## config.mk

```make
export PLATFORM = asap7
export DESIGN_NAME = multdiv_unit
export DESIGN_NICKNAME = d
export VERILOG_FILES = /design/src/rtl/multdiv_unit.sv
export SDC_FILE = /design/constraint.sdc
export NUM_CORES = 1
export LEC_CHECK = 0
export BUFFER_PORTS_ARGS = -buffer_cell BUFx2_ASAP7_75t_R
export CAP_MARGIN = 10
export CELL_PAD_IN_SITES_DETAIL_PLACEMENT = 0
export CELL_PAD_IN_SITES_GLOBAL_PLACEMENT = 1
export CORE_MARGIN = 1
export CORE_UTILIZATION = 54
export CORNER = TC
export DETAILED_ROUTE_END_ITERATION = 16
export GPL_ROUTABILITY_DRIVEN = 1
export GPL_TIMING_DRIVEN = 0
export PLACE_DENSITY = 0.86
export SLEW_MARGIN = 20
export SYNTH_ARGS = -nofsm -noshare
export SYNTH_HDL_FRONTEND = slang
export SYNTH_SLANG_ARGS = --single-unit
```

## constraint.sdc

```tcl
# times in ps, capacitances in fF
create_clock -name clock -period 1680 [get_ports clock]
set_input_delay 336 -clock clock [delete_from_list [all_inputs] [get_ports clock]]
set_output_delay 336 -clock clock [all_outputs]
set_load 2 [all_outputs]
```

## src/rtl/multdiv_unit.sv

```systemverilog
// Multicycle signed multiply/divide unit for the execute stage.
// Multiply: iterative shift-add on operand magnitudes, sign applied at the end.
// Divide: non-restoring shift-subtract on magnitudes, sign applied at the end.
// Each operation takes WIDTH+1 edges from the start edge to the result edge.
module multdiv_unit #(
  parameter int unsigned WIDTH = 32
) (
  input  logic             clock,
  input  logic             reset,
  input  logic [WIDTH-1:0] data_operandA,
  input  logic [WIDTH-1:0] data_operandB,
  input  logic             ctrl_MULT,
  input  logic             ctrl_DIV,
  output logic [WIDTH-1:0] data_result,
  output logic             data_exception,
  output logic             data_resultRDY
);

  localparam int unsigned CW = $clog2(WIDTH);
  localparam logic [WIDTH-1:0] MIN_NEG = {1'b1, {(WIDTH-1){1'b0}}};

  typedef enum logic [1:0] {
    IDLE,
    MULT,
    DIV,
    DONE
  } state_t;

  state_t state, state_next;

  logic [CW-1:0]      counter;
  // hi: multiply upper accumulator / divide partial remainder (signed, WIDTH+1)
  // lo: multiplier shifting out / quotient shifting in
  logic [WIDTH:0]     hi;
  logic [WIDTH-1:0]   lo;
  // opnd: multiplicand magnitude / divisor magnitude
  logic [WIDTH-1:0]   opnd;
  logic               op_mult;
  logic               neg_result;
  logic               div_zero;
  logic               div_ovf;

  logic               start;
  logic               last_iter;
  logic [WIDTH-1:0]   a_mag;
  logic [WIDTH-1:0]   b_mag;
  logic [WIDTH:0]     mult_sum;
  logic [WIDTH:0]     div_shift;
  logic [WIDTH:0]     div_new;
  logic [2*WIDTH-1:0] prod;
  logic [2*WIDTH-1:0] prod_s;
  logic               mult_exc;
  logic [WIDTH-1:0]   quo_s;

  assign start     = ctrl_MULT | ctrl_DIV;
  assign last_iter = (counter == CW'(WIDTH-1));

  // Operand magnitudes and per-iteration arithmetic
  always_comb begin
    a_mag     = data_operandA[WIDTH-1] ? ('0 - data_operandA) : data_operandA;
    b_mag     = data_operandB[WIDTH-1] ? ('0 - data_operandB) : data_operandB;
    mult_sum  = {1'b0, hi[WIDTH-1:0]} + (lo[0] ? {1'b0, opnd} : '0);
    div_shift = {hi[WIDTH-1:0], lo[WIDTH-1]};
    div_new   = hi[WIDTH] ? (div_shift + {1'b0, opnd})
                          : (div_shift - {1'b0, opnd});
    prod      = {hi[WIDTH-1:0], lo};
    prod_s    = neg_result ? ('0 - prod) : prod;
    mult_exc  = (prod_s[2*WIDTH-1:WIDTH] != {WIDTH{prod_s[WIDTH-1]}});
    quo_s     = neg_result ? ('0 - lo) : lo;
  end

  // State register
  always_ff @(posedge clock or posedge reset) begin
    if (reset) state <= IDLE;
    else       state <= state_next;
  end

  // Next-state: a start from any state begins a new op, MULT taking priority
  always_comb begin
    state_next = state;
    if (start) begin
      state_next = ctrl_MULT ? MULT : DIV;
    end else begin
      unique case (state)
        MULT, DIV: if (last_iter) state_next = DONE;
        DONE:      state_next = IDLE;
        default:   state_next = IDLE;
      endcase
    end
  end

  // Iteration counter: cleared on start, saturates at the final iteration
  always_ff @(posedge clock or posedge reset) begin
    if (reset) begin
      counter <= '0;
    end else if (start) begin
      counter <= '0;
    end else if ((state == MULT || state == DIV) && !last_iter) begin
      counter <= counter + 1'b1;
    end
  end

  // Datapath: operand latch, iteration, and result registration in DONE.
  // A start coinciding with DONE still publishes the finished result while
  // loading the new operands on the same edge.
  always_ff @(posedge clock or posedge reset) begin
    if (reset) begin
      hi             <= '0;
      lo             <= '0;
      opnd           <= '0;
      op_mult        <= 1'b0;
      neg_result     <= 1'b0;
      div_zero       <= 1'b0;
      div_ovf        <= 1'b0;
      data_result    <= '0;
      data_exception <= 1'b0;
      data_resultRDY <= 1'b0;
    end else begin
      data_resultRDY <= 1'b0;
      if (state == DONE) begin
        data_resultRDY <= 1'b1;
        if (op_mult) begin
          data_result    <= prod_s[WIDTH-1:0];
          data_exception <= mult_exc;
        end else if (div_zero) begin
          data_result    <= '0;
          data_exception <= 1'b1;
        end else begin
          data_result    <= quo_s;
          data_exception <= div_ovf;
        end
      end

      if (start) begin
        hi         <= '0;
        lo         <= ctrl_MULT ? b_mag : a_mag;
        opnd       <= ctrl_MULT ? a_mag : b_mag;
        op_mult    <= ctrl_MULT;
        neg_result <= data_operandA[WIDTH-1] ^ data_operandB[WIDTH-1];
        div_zero   <= !ctrl_MULT && (data_operandB == '0);
        div_ovf    <= !ctrl_MULT && (data_operandA == MIN_NEG) && (data_operandB == '1);
      end else begin
        unique case (state)
          MULT: begin
            hi <= {1'b0, mult_sum[WIDTH:1]};
            lo <= {mult_sum[0], lo[WIDTH-1:1]};
          end
          DIV: begin
            hi <= div_new;
            lo <= {lo[WIDTH-2:0], ~div_new[WIDTH]};
          end
          default: ;
        endcase
      end
    end
  end

endmodule

```

==> flow_metrics.tcl, run 1 <==
set metrics [dict create \
    status "finished clean" \
    place_hpwl_mm 7.150 \
    power.leakage_uw 0.2386 \
    arrival_ps 843 \
    min-delay-path-class "register to register" \
    crit_fanout 10 \
    ctsResizeCount 0 \
    fin_area_um2 300.6 \
    timing.clock.skew_ps 15.92 \
    clockRootBuffer "BUFx8" \
    syn_inst 2212 \
    synthDistinctLibCells 43 \
    cts-buffers-inserted 17 \
    track_usage_pct 17.77 \
    via_per_inst 9.221 \
    required_ps 1737 \
    num_vias 24444 \
    grt-ovfl-total 0 \
    fin_nets 2545 \
    clock_path_buffers 2 \
    synthTopCellsByCount "AO21x1 (220), XNOR2x2 (209), BUFx2 (176)" \
    dieArea_um2 598.6 \
    n_antenna_cell 0 \
    maxSlewViolCount 0 \
    reg2reg_from "hi[32]$_DFFE_PP0P_" \
    timing.setup.tns_ps 0 \
    ff2ff_path_depth 19 \
    detail_route.iter0.violations 712 \
    yosys_warnings 1 \
    rsz0062_at_grt "false" \
    drv_cap 0 \
    yosysMostFrequentCell "AO21x1" \
    max_freq_mhz 1271 \
    yosysTopAreaCell "DFFASRHQNx1" \
    drc 0 \
    endpoint "hi[21]$_DFFE_PP0P_" \
    grt_first_pass_wirelength_mm 12.73 \
    fillers 2743 \
    yosysSeqAreaShare_pct 19.75 \
    htree_levels 4 \
    worstReg2RegEnd "hi[21]$_DFFE_PP0P_" \
    finalWeightedCongestion 0.6738 \
    reg2reg_slack_ps 893 \
    ir_drop_mv 0.7590 \
    core-area_um2 496.2 \
    path_class "register to register" \
    drt_wl_total_mm 8.910 \
    fin_crit_sh_pct 46.84 \
    synth.avg_cell_area_um2 0.1232 \
    clk_transition_reported_paths_ps 15 \
    antenna_left 0 \
    grt_max_degree 46 \
    synth_ff_type "DFFASRHQNx1" \
    post_drt_wl_per_cell_um 3.361 \
    cts_sinks 142 \
    synth.area.top_cells "DFFASRHQNx1 (20%), XNOR2x2 (12%), AO21x1 (7.1%), BUFx2 (4.7%), NAND2x1 (4.6%)" \
    async_flop_share_pct 100.0 \
    layout-drive-gt1-share_pct 39.12 \
    whs_path_depth 1 \
    clk_latency_ps 92 \
    finalSetupViolCount 0 \
    netlist_area_um2 272.6 \
    postCtsSetupBuffers 0 \
    rows 82 \
    synth_top_area_share_pct 19.75 \
    hold_violations 0 \
    first_global_vias 20794 \
    endpoint_kind "register" \
    min_period_ps 786.9 \
    die_y_um 24.47 \
    drt_first_pass_iters 5 \
    cts_tree "done" \
    power_density_nw_per_um2 1627 \
    startpoint "hi[32]$_DFFE_PP0P_" \
    io_buffers 99 \
    floorplan.initialDensity_pct 54.94 \
    worst_slew_pin_slew_ps 120.0 \
    cts_hold_buf 0 \
    area_growth_pct 10.27 \
    die_w_um 24.47 \
    synth_seq_cells 142 \
    slew_headroom_pct 62.50 \
    top_level_ports 102 \
    dpl_cell_area_um2 292.1 \
    crit_path_start_kind "register" \
]
==> state kept, by name, summed over array words and instances (netlist names) <==
signal          flops
op_mult             1
hi                 33
counter             5
lo                 32
div_zero            1
state               2
data_exception      1
data_resultRDY      1
data_result        32
neg_result          1
opnd               32
div_ovf             1
==> worst min-delay path by stage <==
stage	from	endpoint	slack, ps
3_3_place_gp	data_result[27]$_DFFE_PP0P_	data_result[27]$_DFFE_PP0P_	57
4_1_cts	data_result[27]$_DFFE_PP0P_	data_result[27]$_DFFE_PP0P_	57
2_1_floorplan	data_result[10]$_DFFE_PP0P_	data_result[10]$_DFFE_PP0P_	55
3_5_place_dp	data_result[27]$_DFFE_PP0P_	data_result[27]$_DFFE_PP0P_	57
5_1_grt	data_result[19]$_DFFE_PP0P_	data_result[19]$_DFFE_PP0P_	58
6_report	data_result[17]$_DFFE_PP0P_	data_result[17]$_DFFE_PP0P_	57
==> report_power, final <==
part	internal, uW	leakage (uW)	switching (uW)	total, uW
combinational	114	0.205	131	245
clock	74.0	0.0107	58.5	133
sequential	95.4	0.0234	16.3	112
==> worst max-delay path, stage by stage, from the launching register on <==
cell         delay, ps
DFFASRHQNx1         80
INVx1               49
BUFx2               57
BUFx2               52
NOR2x1              23
XNOR2x2             32
FAx1                48
INVx1               25
FAx1                48
AND2x2              35
AND2x2              21
OA33x2              24
OA211x2             32
OA211x2             39
OAI21x1             24
AO221x1             45
OA21x2              27
OR3x1               29
OA211x2             41
OAI22x1             15
==> cell usage in the layout (no fill, tap or decap), drive strengths merged, types with 92 or more instances in the layout <==
cell	count
AND3	126
NAND2	143
AND2	113
DFFASRHQN	142
INV	138
TIEHI	142
AO21	220
BUF	300
OA21	92
XNOR2	210
==> area by class of cell <==
class / instances / area [um^2] / share of cell area (%)
Buffer: 181 / 13.27 / 4.414
Clock buffer: 17 / 5.307 / 1.766
Clock inverter: 15 / 3.164 / 1.053
Inverter: 130 / 5.745 / 1.911
Multi-Input combinational cell: 1758 / 199.7 / 66.45
Sequential cell: 142 / 53.83 / 17.91
Tap cell: 164 / 4.782 / 1.591
Tie cell: 142 / 6.211 / 2.066
Timing Repair Buffer: 102 / 8.529 / 2.838
==> stage by stage <==
stage	power [uW]	setup slack, ps	util, %	cells	hold slack, ps
global placement	350.8	801.4	58.60	2616	56.64
finish	489.0	893.1	60.58	2651	57.02
floorplan	307.7	878.0	-	2353	55.01
global route	500.5	883.8	60.58	2651	58.24
CTS	484.8	909.2	60.58	2651	57.18
detailed placement	353.5	834.7	58.87	2619	57.33
==> cell families (layout without fill, tap and decap cells) <==
kind of cell | Yosys count | after routing | synth area share [%]
adder cells (fa/ha/maj) | 30 | 30 | 1.524
flip-flops | 142 | 142 | 19.75
buffers and inverters | 311 | 445 | 6.959
XOR/XNOR | 259 | 259 | 15.24
AO/OA/AOI/OAI | 668 | 668 | 29.03
AND/OR/NAND/NOR | 801 | 801 | 27.48
other | 1 | 142 | 0.01605
==> per-layer routing <==
| metal | up-vias | wire length (um) | GRT usage, % |
|---|---|---|---|
| M1 | 8405 | - | - |
| M2 | 13557 | 3029 | 41.52 |
| M3 | 2270 | 4211 | 35.18 |
| M4 | 202 | 1423 | 6.414 |
| M5 | 10 | 234 | 3.667 |
| M6 | 0 | 11 | 0 |
| M7 | - | 0 | 0 |
Power figures use the tool's default switching activity.
==> run 2: changes to the inputs <==
--- a/config.mk
+++ b/config.mk
@@ -5,17 +5,18 @@
 export SDC_FILE = /design/constraint.sdc
 export NUM_CORES = 1
 export LEC_CHECK = 0
+export ABC_AREA = 1
 export BUFFER_PORTS_ARGS = -buffer_cell BUFx2_ASAP7_75t_R
 export CAP_MARGIN = 10
 export CELL_PAD_IN_SITES_DETAIL_PLACEMENT = 0
 export CELL_PAD_IN_SITES_GLOBAL_PLACEMENT = 1
 export CORE_MARGIN = 1
-export CORE_UTILIZATION = 54
+export CORE_UTILIZATION = 45
 export CORNER = TC
 export DETAILED_ROUTE_END_ITERATION = 16
 export GPL_ROUTABILITY_DRIVEN = 1
 export GPL_TIMING_DRIVEN = 0
-export PLACE_DENSITY = 0.86
+export PLACE_DENSITY = 0.78
 export SLEW_MARGIN = 20
 export SYNTH_ARGS = -nofsm -noshare
 export SYNTH_HDL_FRONTEND = slang
==> constraint.sdc (replaced) <==
# times in ps, capacitances in fF
create_clock -name clock -period 690 [get_ports clock]
set_input_delay 138 -clock clock [delete_from_list [all_inputs] [get_ports clock]]
set_output_delay 138 -clock clock [all_outputs]
set_load 2 [all_outputs]
==> run 2 against run 1 <==
Against the previous run: sequential power grew to 2.6 times the previous value; worst hold slack better by 6.3 ps; power rose to 2.8 times the previous value; final area rose by 2.6%; die area increased by 22%; clock power rose by 140%; setup slack got worse by 810 ps; critical path type unchanged; critical endpoint is now hi[29]$_DFFE_PP0P_; largest cell class unchanged; highest routed layer unchanged.
==> flow_metrics.tcl, run 2 <==
set metrics [dict create \
    arrival_ps 667 \
    cts_tree "done" \
    cts_sinks 142 \
    die_y_um 26.99 \
    track_usage_pct 14.42 \
    seq_area_um2 53.83 \
    yosysMostFrequentCell "INVx1" \
    grt_max_degree 46 \
    worstHoldStart "div_zero$_DFFE_PP0P_" \
    most-common-layout-cells "INVx1 (387), NAND2x1 (316), NOR2x1 (242)" \
    clock_path_buffers 2 \
    grt_first_pass_wirelength_mm 12.78 \
    fin_nets 2871 \
    drv_cap 0 \
    yosysTopAreaCell "DFFASRHQNx1" \
    die_w_um 26.99 \
    ir_drop_mv 2.118 \
    post_drt_wl_per_cell_um 2.979 \
    syn_inst 2537 \
    timing.setup.tns_ps 0 \
    grt-ovfl-total 0 \
    mostFrequentLayoutCell "INVx1" \
    drt_wl_total_mm 8.929 \
    path_class "register to register" \
    slew_headroom_pct 59.87 \
    layout-drive-gt1-share_pct 23.53 \
    min_period_ps 608.9 \
    worst_slew_pin_slew_ps 128.4 \
    synthTopCellsByCount "INVx1 (388), NAND2x1 (316), NOR2x1 (242)" \
    final_util_pct 49.77 \
    first_global_vias 21029 \
    clockRootBuffer "BUFx8" \
    yosysSeqAreaShare_pct 19.16 \
    htree_levels 4 \
    largest_register_ff_count 33 \
    power.leakage_uw 0.2361 \
    synth_seq_cells 142 \
    cts_hold_buf 0 \
    hold_violations 0 \
    area_growth_pct 9.764 \
    whs_path_depth 1 \
    netlist_area_um2 281.0 \
    detail_route.iter0.violations 590 \
    multi_input_area_um2 201.5 \
    fin_total_pwr_uw 1346 \
    rsz0062_at_grt "false" \
    maxSlewViolCount 0 \
    via_per_inst 8.120 \
    finalWeightedCongestion 0.6449 \
    fin_ws_ps 81.09 \
    finalSetupViolCount 0 \
    place_hpwl_mm 7.529 \
    synth_ff_type "DFFASRHQNx1" \
    min-delay-path-class "register to register" \
    drc 0 \
    endpoint_kind "register" \
    required_ps 748 \
    async_flop_share_pct 100.0 \
    hold_end "div_zero$_DFFE_PP0P_" \
    postCtsSetupBuffers 0 \
    drt_first_pass_iters 4 \
    synth.avg_cell_area_um2 0.1108 \
    status "finished clean" \
    rows 92 \
    antenna_left 0 \
    n_antenna_cell 0 \
    fin_crit_sh_pct 88.25 \
    reg2reg_from "hi[32]$_DFFE_PP0P_" \
    dieArea_um2 728.4 \
    max_freq_mhz 1642 \
    yosys_warnings 1 \
    registers.top_by_ff_count "hi" \
    synth.area.top_cells "DFFASRHQNx1 (19%), NAND2x1 (9.8%), NOR2x1 (7.5%), XOR2x2 (7.2%), AOI21x1 (6.9%)" \
    num_vias 24337 \
    power_density_nw_per_um2 4363 \
    floorplan.initialDensity_pct 45.35 \
    timing.clock.skew_ps 6.991 \
    core-area_um2 619.7 \
    ff2ff_path_depth 19 \
    synth_top_area_share_pct 19.16 \
    worstReg2RegEnd "hi[29]$_DFFE_PP0P_" \
    cts-buffers-inserted 17 \
    ctsResizeCount 0 \
    clk_transition_reported_paths_ps 14 \
    top_level_ports 102 \
    reg2reg_slack_ps 81 \
    crit_fanout 10 \
    fillers 3414 \
    post-place-ws_ps 95.63 \
    crit_path_start_kind "register" \
    io_buffers 100 \
    clk_latency_ps 83 \
    synthDistinctLibCells 40 \
]
-- run 2: critical path, cell delays in order, from the launching register on --
cell and delay, ps:
DFFASRHQNx1 74, INVx2 39, BUFx6f 35, NOR2x1 20
OA21x2 21, AO21x1 27, FAx1 30, INVx1 25
FAx1 48, INVx1 32, AOI211x1 21, NOR2x1 21
NAND3x1 29, AOI21x1 23, OAI21x1 25, AOI21x1 26
AOI21x1 26, OR2x2 26, AOI21x1 12, OAI21x1 15
-- run 2: layout make-up --
class / count / share of cell area [%]
clock buffer: 19 / 1.843
multi-input combinational: 1893 / 65.32
tie: 142 / 2.014
inverter: 394 / 5.639
timing repair buffer: 103 / 2.751
clock inverter: 13 / 0.5483
tap: 184 / 1.739
sequential: 142 / 17.45
buffer: 107 / 2.690
-- run 2: kinds of logic after synthesis --
kind of cell	after synthesis	share of synthesized area, %
adders and majority gates	3	0.2179
DFF	142	19.16
AOI/OAI and AO/OA	718	28.38
other	1	0.01557
and+or+nand+nor	1033	35.18
xor gates and xnor gates	139	7.933
buffers and inverters	501	9.126
-- run 2: routing by layer --
layer | share of wire [%] | GRT usage, % | wire (um) | vias to the layer above
M1 | - | - | - | 8767
M5 | 1.8 | 1.999 | 160 | 6
M4 | 15 | 5.551 | 1348 | 155
M6 | 0.011 | 0 | 1 | 0
M2 | 37 | 35.09 | 3297 | 13493
M7 | 0 | 0 | 0 | -
M3 | 46 | 27.80 | 4122 | 1916
-- run 2: through the flow --
stage | hold WS, ps | instance area, um^2 | cells
after global routing | 63.20 | 308.5 | 2997
after CTS | 62.47 | 308.5 | 2997
after global placement | 62.08 | 299.8 | 2962
final | 63.31 | 308.5 | 2997
after detailed placement | 61.21 | 301.1 | 2965
after floorplan | 58.29 | 287.2 | 2678
-- run 2: worst max path at each step --
stage	startpoint	endpoint
2_1_floorplan	reset	counter[0]$_DFFE_PP0P_
3_3_place_gp	reset	hi[5]$_DFFE_PP0P_
3_5_place_dp	hi[32]$_DFFE_PP0P_	hi[29]$_DFFE_PP0P_
4_1_cts	hi[32]$_DFFE_PP0P_	hi[29]$_DFFE_PP0P_
5_1_grt	hi[32]$_DFFE_PP0P_	hi[29]$_DFFE_PP0P_
6_report	hi[32]$_DFFE_PP0P_	hi[29]$_DFFE_PP0P_
-- run 2: power by group --
group          switching (uW)  internal [uW]  total (uW)
clock                     132            185         317
sequential               41.1            251         292
combinational             439            297         736
total                     613            733        1350
==> run 3: changes to the inputs <==
--- a/config.mk
+++ b/config.mk
@@ -11,12 +11,12 @@
 export CELL_PAD_IN_SITES_DETAIL_PLACEMENT = 0
 export CELL_PAD_IN_SITES_GLOBAL_PLACEMENT = 1
 export CORE_MARGIN = 1
-export CORE_UTILIZATION = 45
+export CORE_UTILIZATION = 35
 export CORNER = TC
 export DETAILED_ROUTE_END_ITERATION = 16
 export GPL_ROUTABILITY_DRIVEN = 1
 export GPL_TIMING_DRIVEN = 0
-export PLACE_DENSITY = 0.78
+export PLACE_DENSITY_LB_ADDON = 0.1
 export SLEW_MARGIN = 20
 export SYNTH_ARGS = -nofsm -noshare
 export SYNTH_HDL_FRONTEND = slang
==> run 3 against run 2 <==
Against the previous run: setup slack worse by 1.2 ps; routed wire length up 11%; register-to-register slack about the same; power up 1.7%; worst hold slack better by 0.51 ps; cell count up 2.6%; combinational power up 0.8%.
==> flow_metrics.tcl, run 3 (synthesis results as in run 2) <==
set metrics [dict create \
    status "finished clean" \
    rows 104 \
    ir_drop_mv 2.538 \
    grt_max_degree 40 \
    mostFrequentLayoutCell "INVx1" \
    ctsResizeCount 0 \
    fin_ws_ps 79.86 \
    rsz0062_at_grt "false" \
    timing.clock.skew_ps 8.871 \
    fin_cells 3074 \
    arrival_ps 669 \
    die_w_um 30.34 \
    power_density_nw_per_um2 4402 \
    post-place-ws_ps 93.33 \
    crit_fanout 10 \
    cts-buffers-inserted 17 \
    cts_hold_buf 0 \
    min-delay-path-class "register to register" \
    clock_path_buffers 2 \
    track_usage_pct 12.75 \
    fin_nets 2871 \
    post_drt_wl_per_cell_um 3.234 \
    first_global_vias 20789 \
    crit_path_start_kind "register" \
    postCtsSetupBuffers 0 \
    cts_tree "done" \
    slew_headroom_pct 60.17 \
    largest_register_ff_count 33 \
    clk_transition_reported_paths_ps 13 \
    hold_violations 0 \
    n_antenna_cell 0 \
    core-area_um2 794.6 \
    grt_first_pass_wirelength_mm 13.86 \
    fin_crit_sh_pct 88.43 \
    drt_first_pass_iters 7 \
    maxSlewViolCount 0 \
    most-common-layout-cells "INVx1 (387), NAND2x1 (316), NOR2x1 (242)" \
    wl_m2_mm 4.223 \
    finalSetupViolCount 0 \
    die_y_um 30.34 \
    top_level_ports 102 \
    detail_route.iter0.violations 485 \
    dieArea_um2 920.2 \
    via_per_inst 7.839 \
    htree_levels 4 \
    drv_cap 0 \
    fin_total_pwr_uw 1369 \
    wl_m4_mm 1.018 \
    drc 0 \
    min_period_ps 610.1 \
    power.leakage_uw 0.2371 \
    drt_wl_total_mm 9.942 \
    grt-ovfl-total 0 \
    path_class "register to register" \
    layout-drive-gt1-share_pct 23.53 \
    floorplan.initialDensity_pct 35.37 \
    clockRootBuffer "BUFx8" \
    antenna_left 0 \
    finalWeightedCongestion 0.6193 \
    registers.top_by_ff_count "hi" \
    place_hpwl_mm 8.413 \
    worst_slew_pin_slew_ps 127.4 \
    dp.cells 3042 \
    num_vias 24097 \
    io_buffers 100 \
    max_freq_mhz 1639 \
    endpoint_kind "register" \
    area_growth_pct 10.68 \
    required_ps 749 \
    cts_sinks 142 \
    clk_latency_ps 86 \
    dr_wl_m3_mm 4.555 \
]
==> run 3: cell type report <==
cell class | count | area, um^2
Tap cell | 261 | 7.611
Clock inverter | 8 | 0.9914
Clock buffer | 24 | 6.605
Multi-Input combinational cell | 1893 | 201.5
Sequential cell | 142 | 53.83
Inverter | 394 | 17.39
Buffer | 107 | 8.296
Fill cell | 4212 | 483.5
Timing Repair Buffer | 103 | 8.602
Tie cell | 142 | 6.211
==> run 3: metal layers <==
metal	part of all wire, %	GRT usage (%)	vias to the layer above
M6	0	0	0
M3	46	24.24	1514
M1	-	-	8768
M4	10	3.844	136
M5	1.4	1.828	2
M2	42	32.32	13677
M7	0	0	-
==> run 3: final timing paths <==
kind,start,endpoint,slack [ps],cells past startpoint
worst max-delay path,hi[32]$_DFFE_PP0P_,hi[29]$_DFFE_PP0P_,80,19
worst min-delay path,div_zero$_DFFE_PP0P_,div_zero$_DFFE_PP0P_,64,1
worst max register to register,hi[32]$_DFFE_PP0P_,hi[29]$_DFFE_PP0P_,80,19
worst min register to register,div_zero$_DFFE_PP0P_,div_zero$_DFFE_PP0P_,64,1
max in group asynchronous,reset,hi[4]$_DFFE_PP0P_,459,4
min in group asynchronous,reset,data_result[7]$_DFFE_PP0P_,64,2
==> run 3: critical path: stages, from the launching register on <==
cell and delay, ps:
DFFASRHQNx1 73, INVx2 39, BUFx6f 36, NOR2x1 21
OA21x2 21, AO21x1 28, FAx1 30, INVx1 25
FAx1 48, INVx1 32, AOI211x1 22, NOR2x1 22
NAND3x1 28, AOI21x1 23, OAI21x1 25, AOI21x1 25
AOI21x1 26, OR2x2 26, AOI21x1 11, OAI21x1 14
==> run 3: where the power goes <==
group | switching (uW) | total (uW) | internal (uW)
clock network | 127 | 335 | 208
logic | 444 | 742 | 297
registers | 41.7 | 293 | 251
==> run 3: through the flow <==
step,cell area (um^2),util [%],hold slack (ps),setup TNS [ps]
final,311.0,39.15,63.81,0
after global routing,311.0,39.15,62.50,0
after CTS,311.0,39.15,62.17,0
after global placement,302.1,38.02,61.34,-597.8
after floorplan,287.2,-,58.29,0
after detailed placement,303.4,38.19,61.26,0
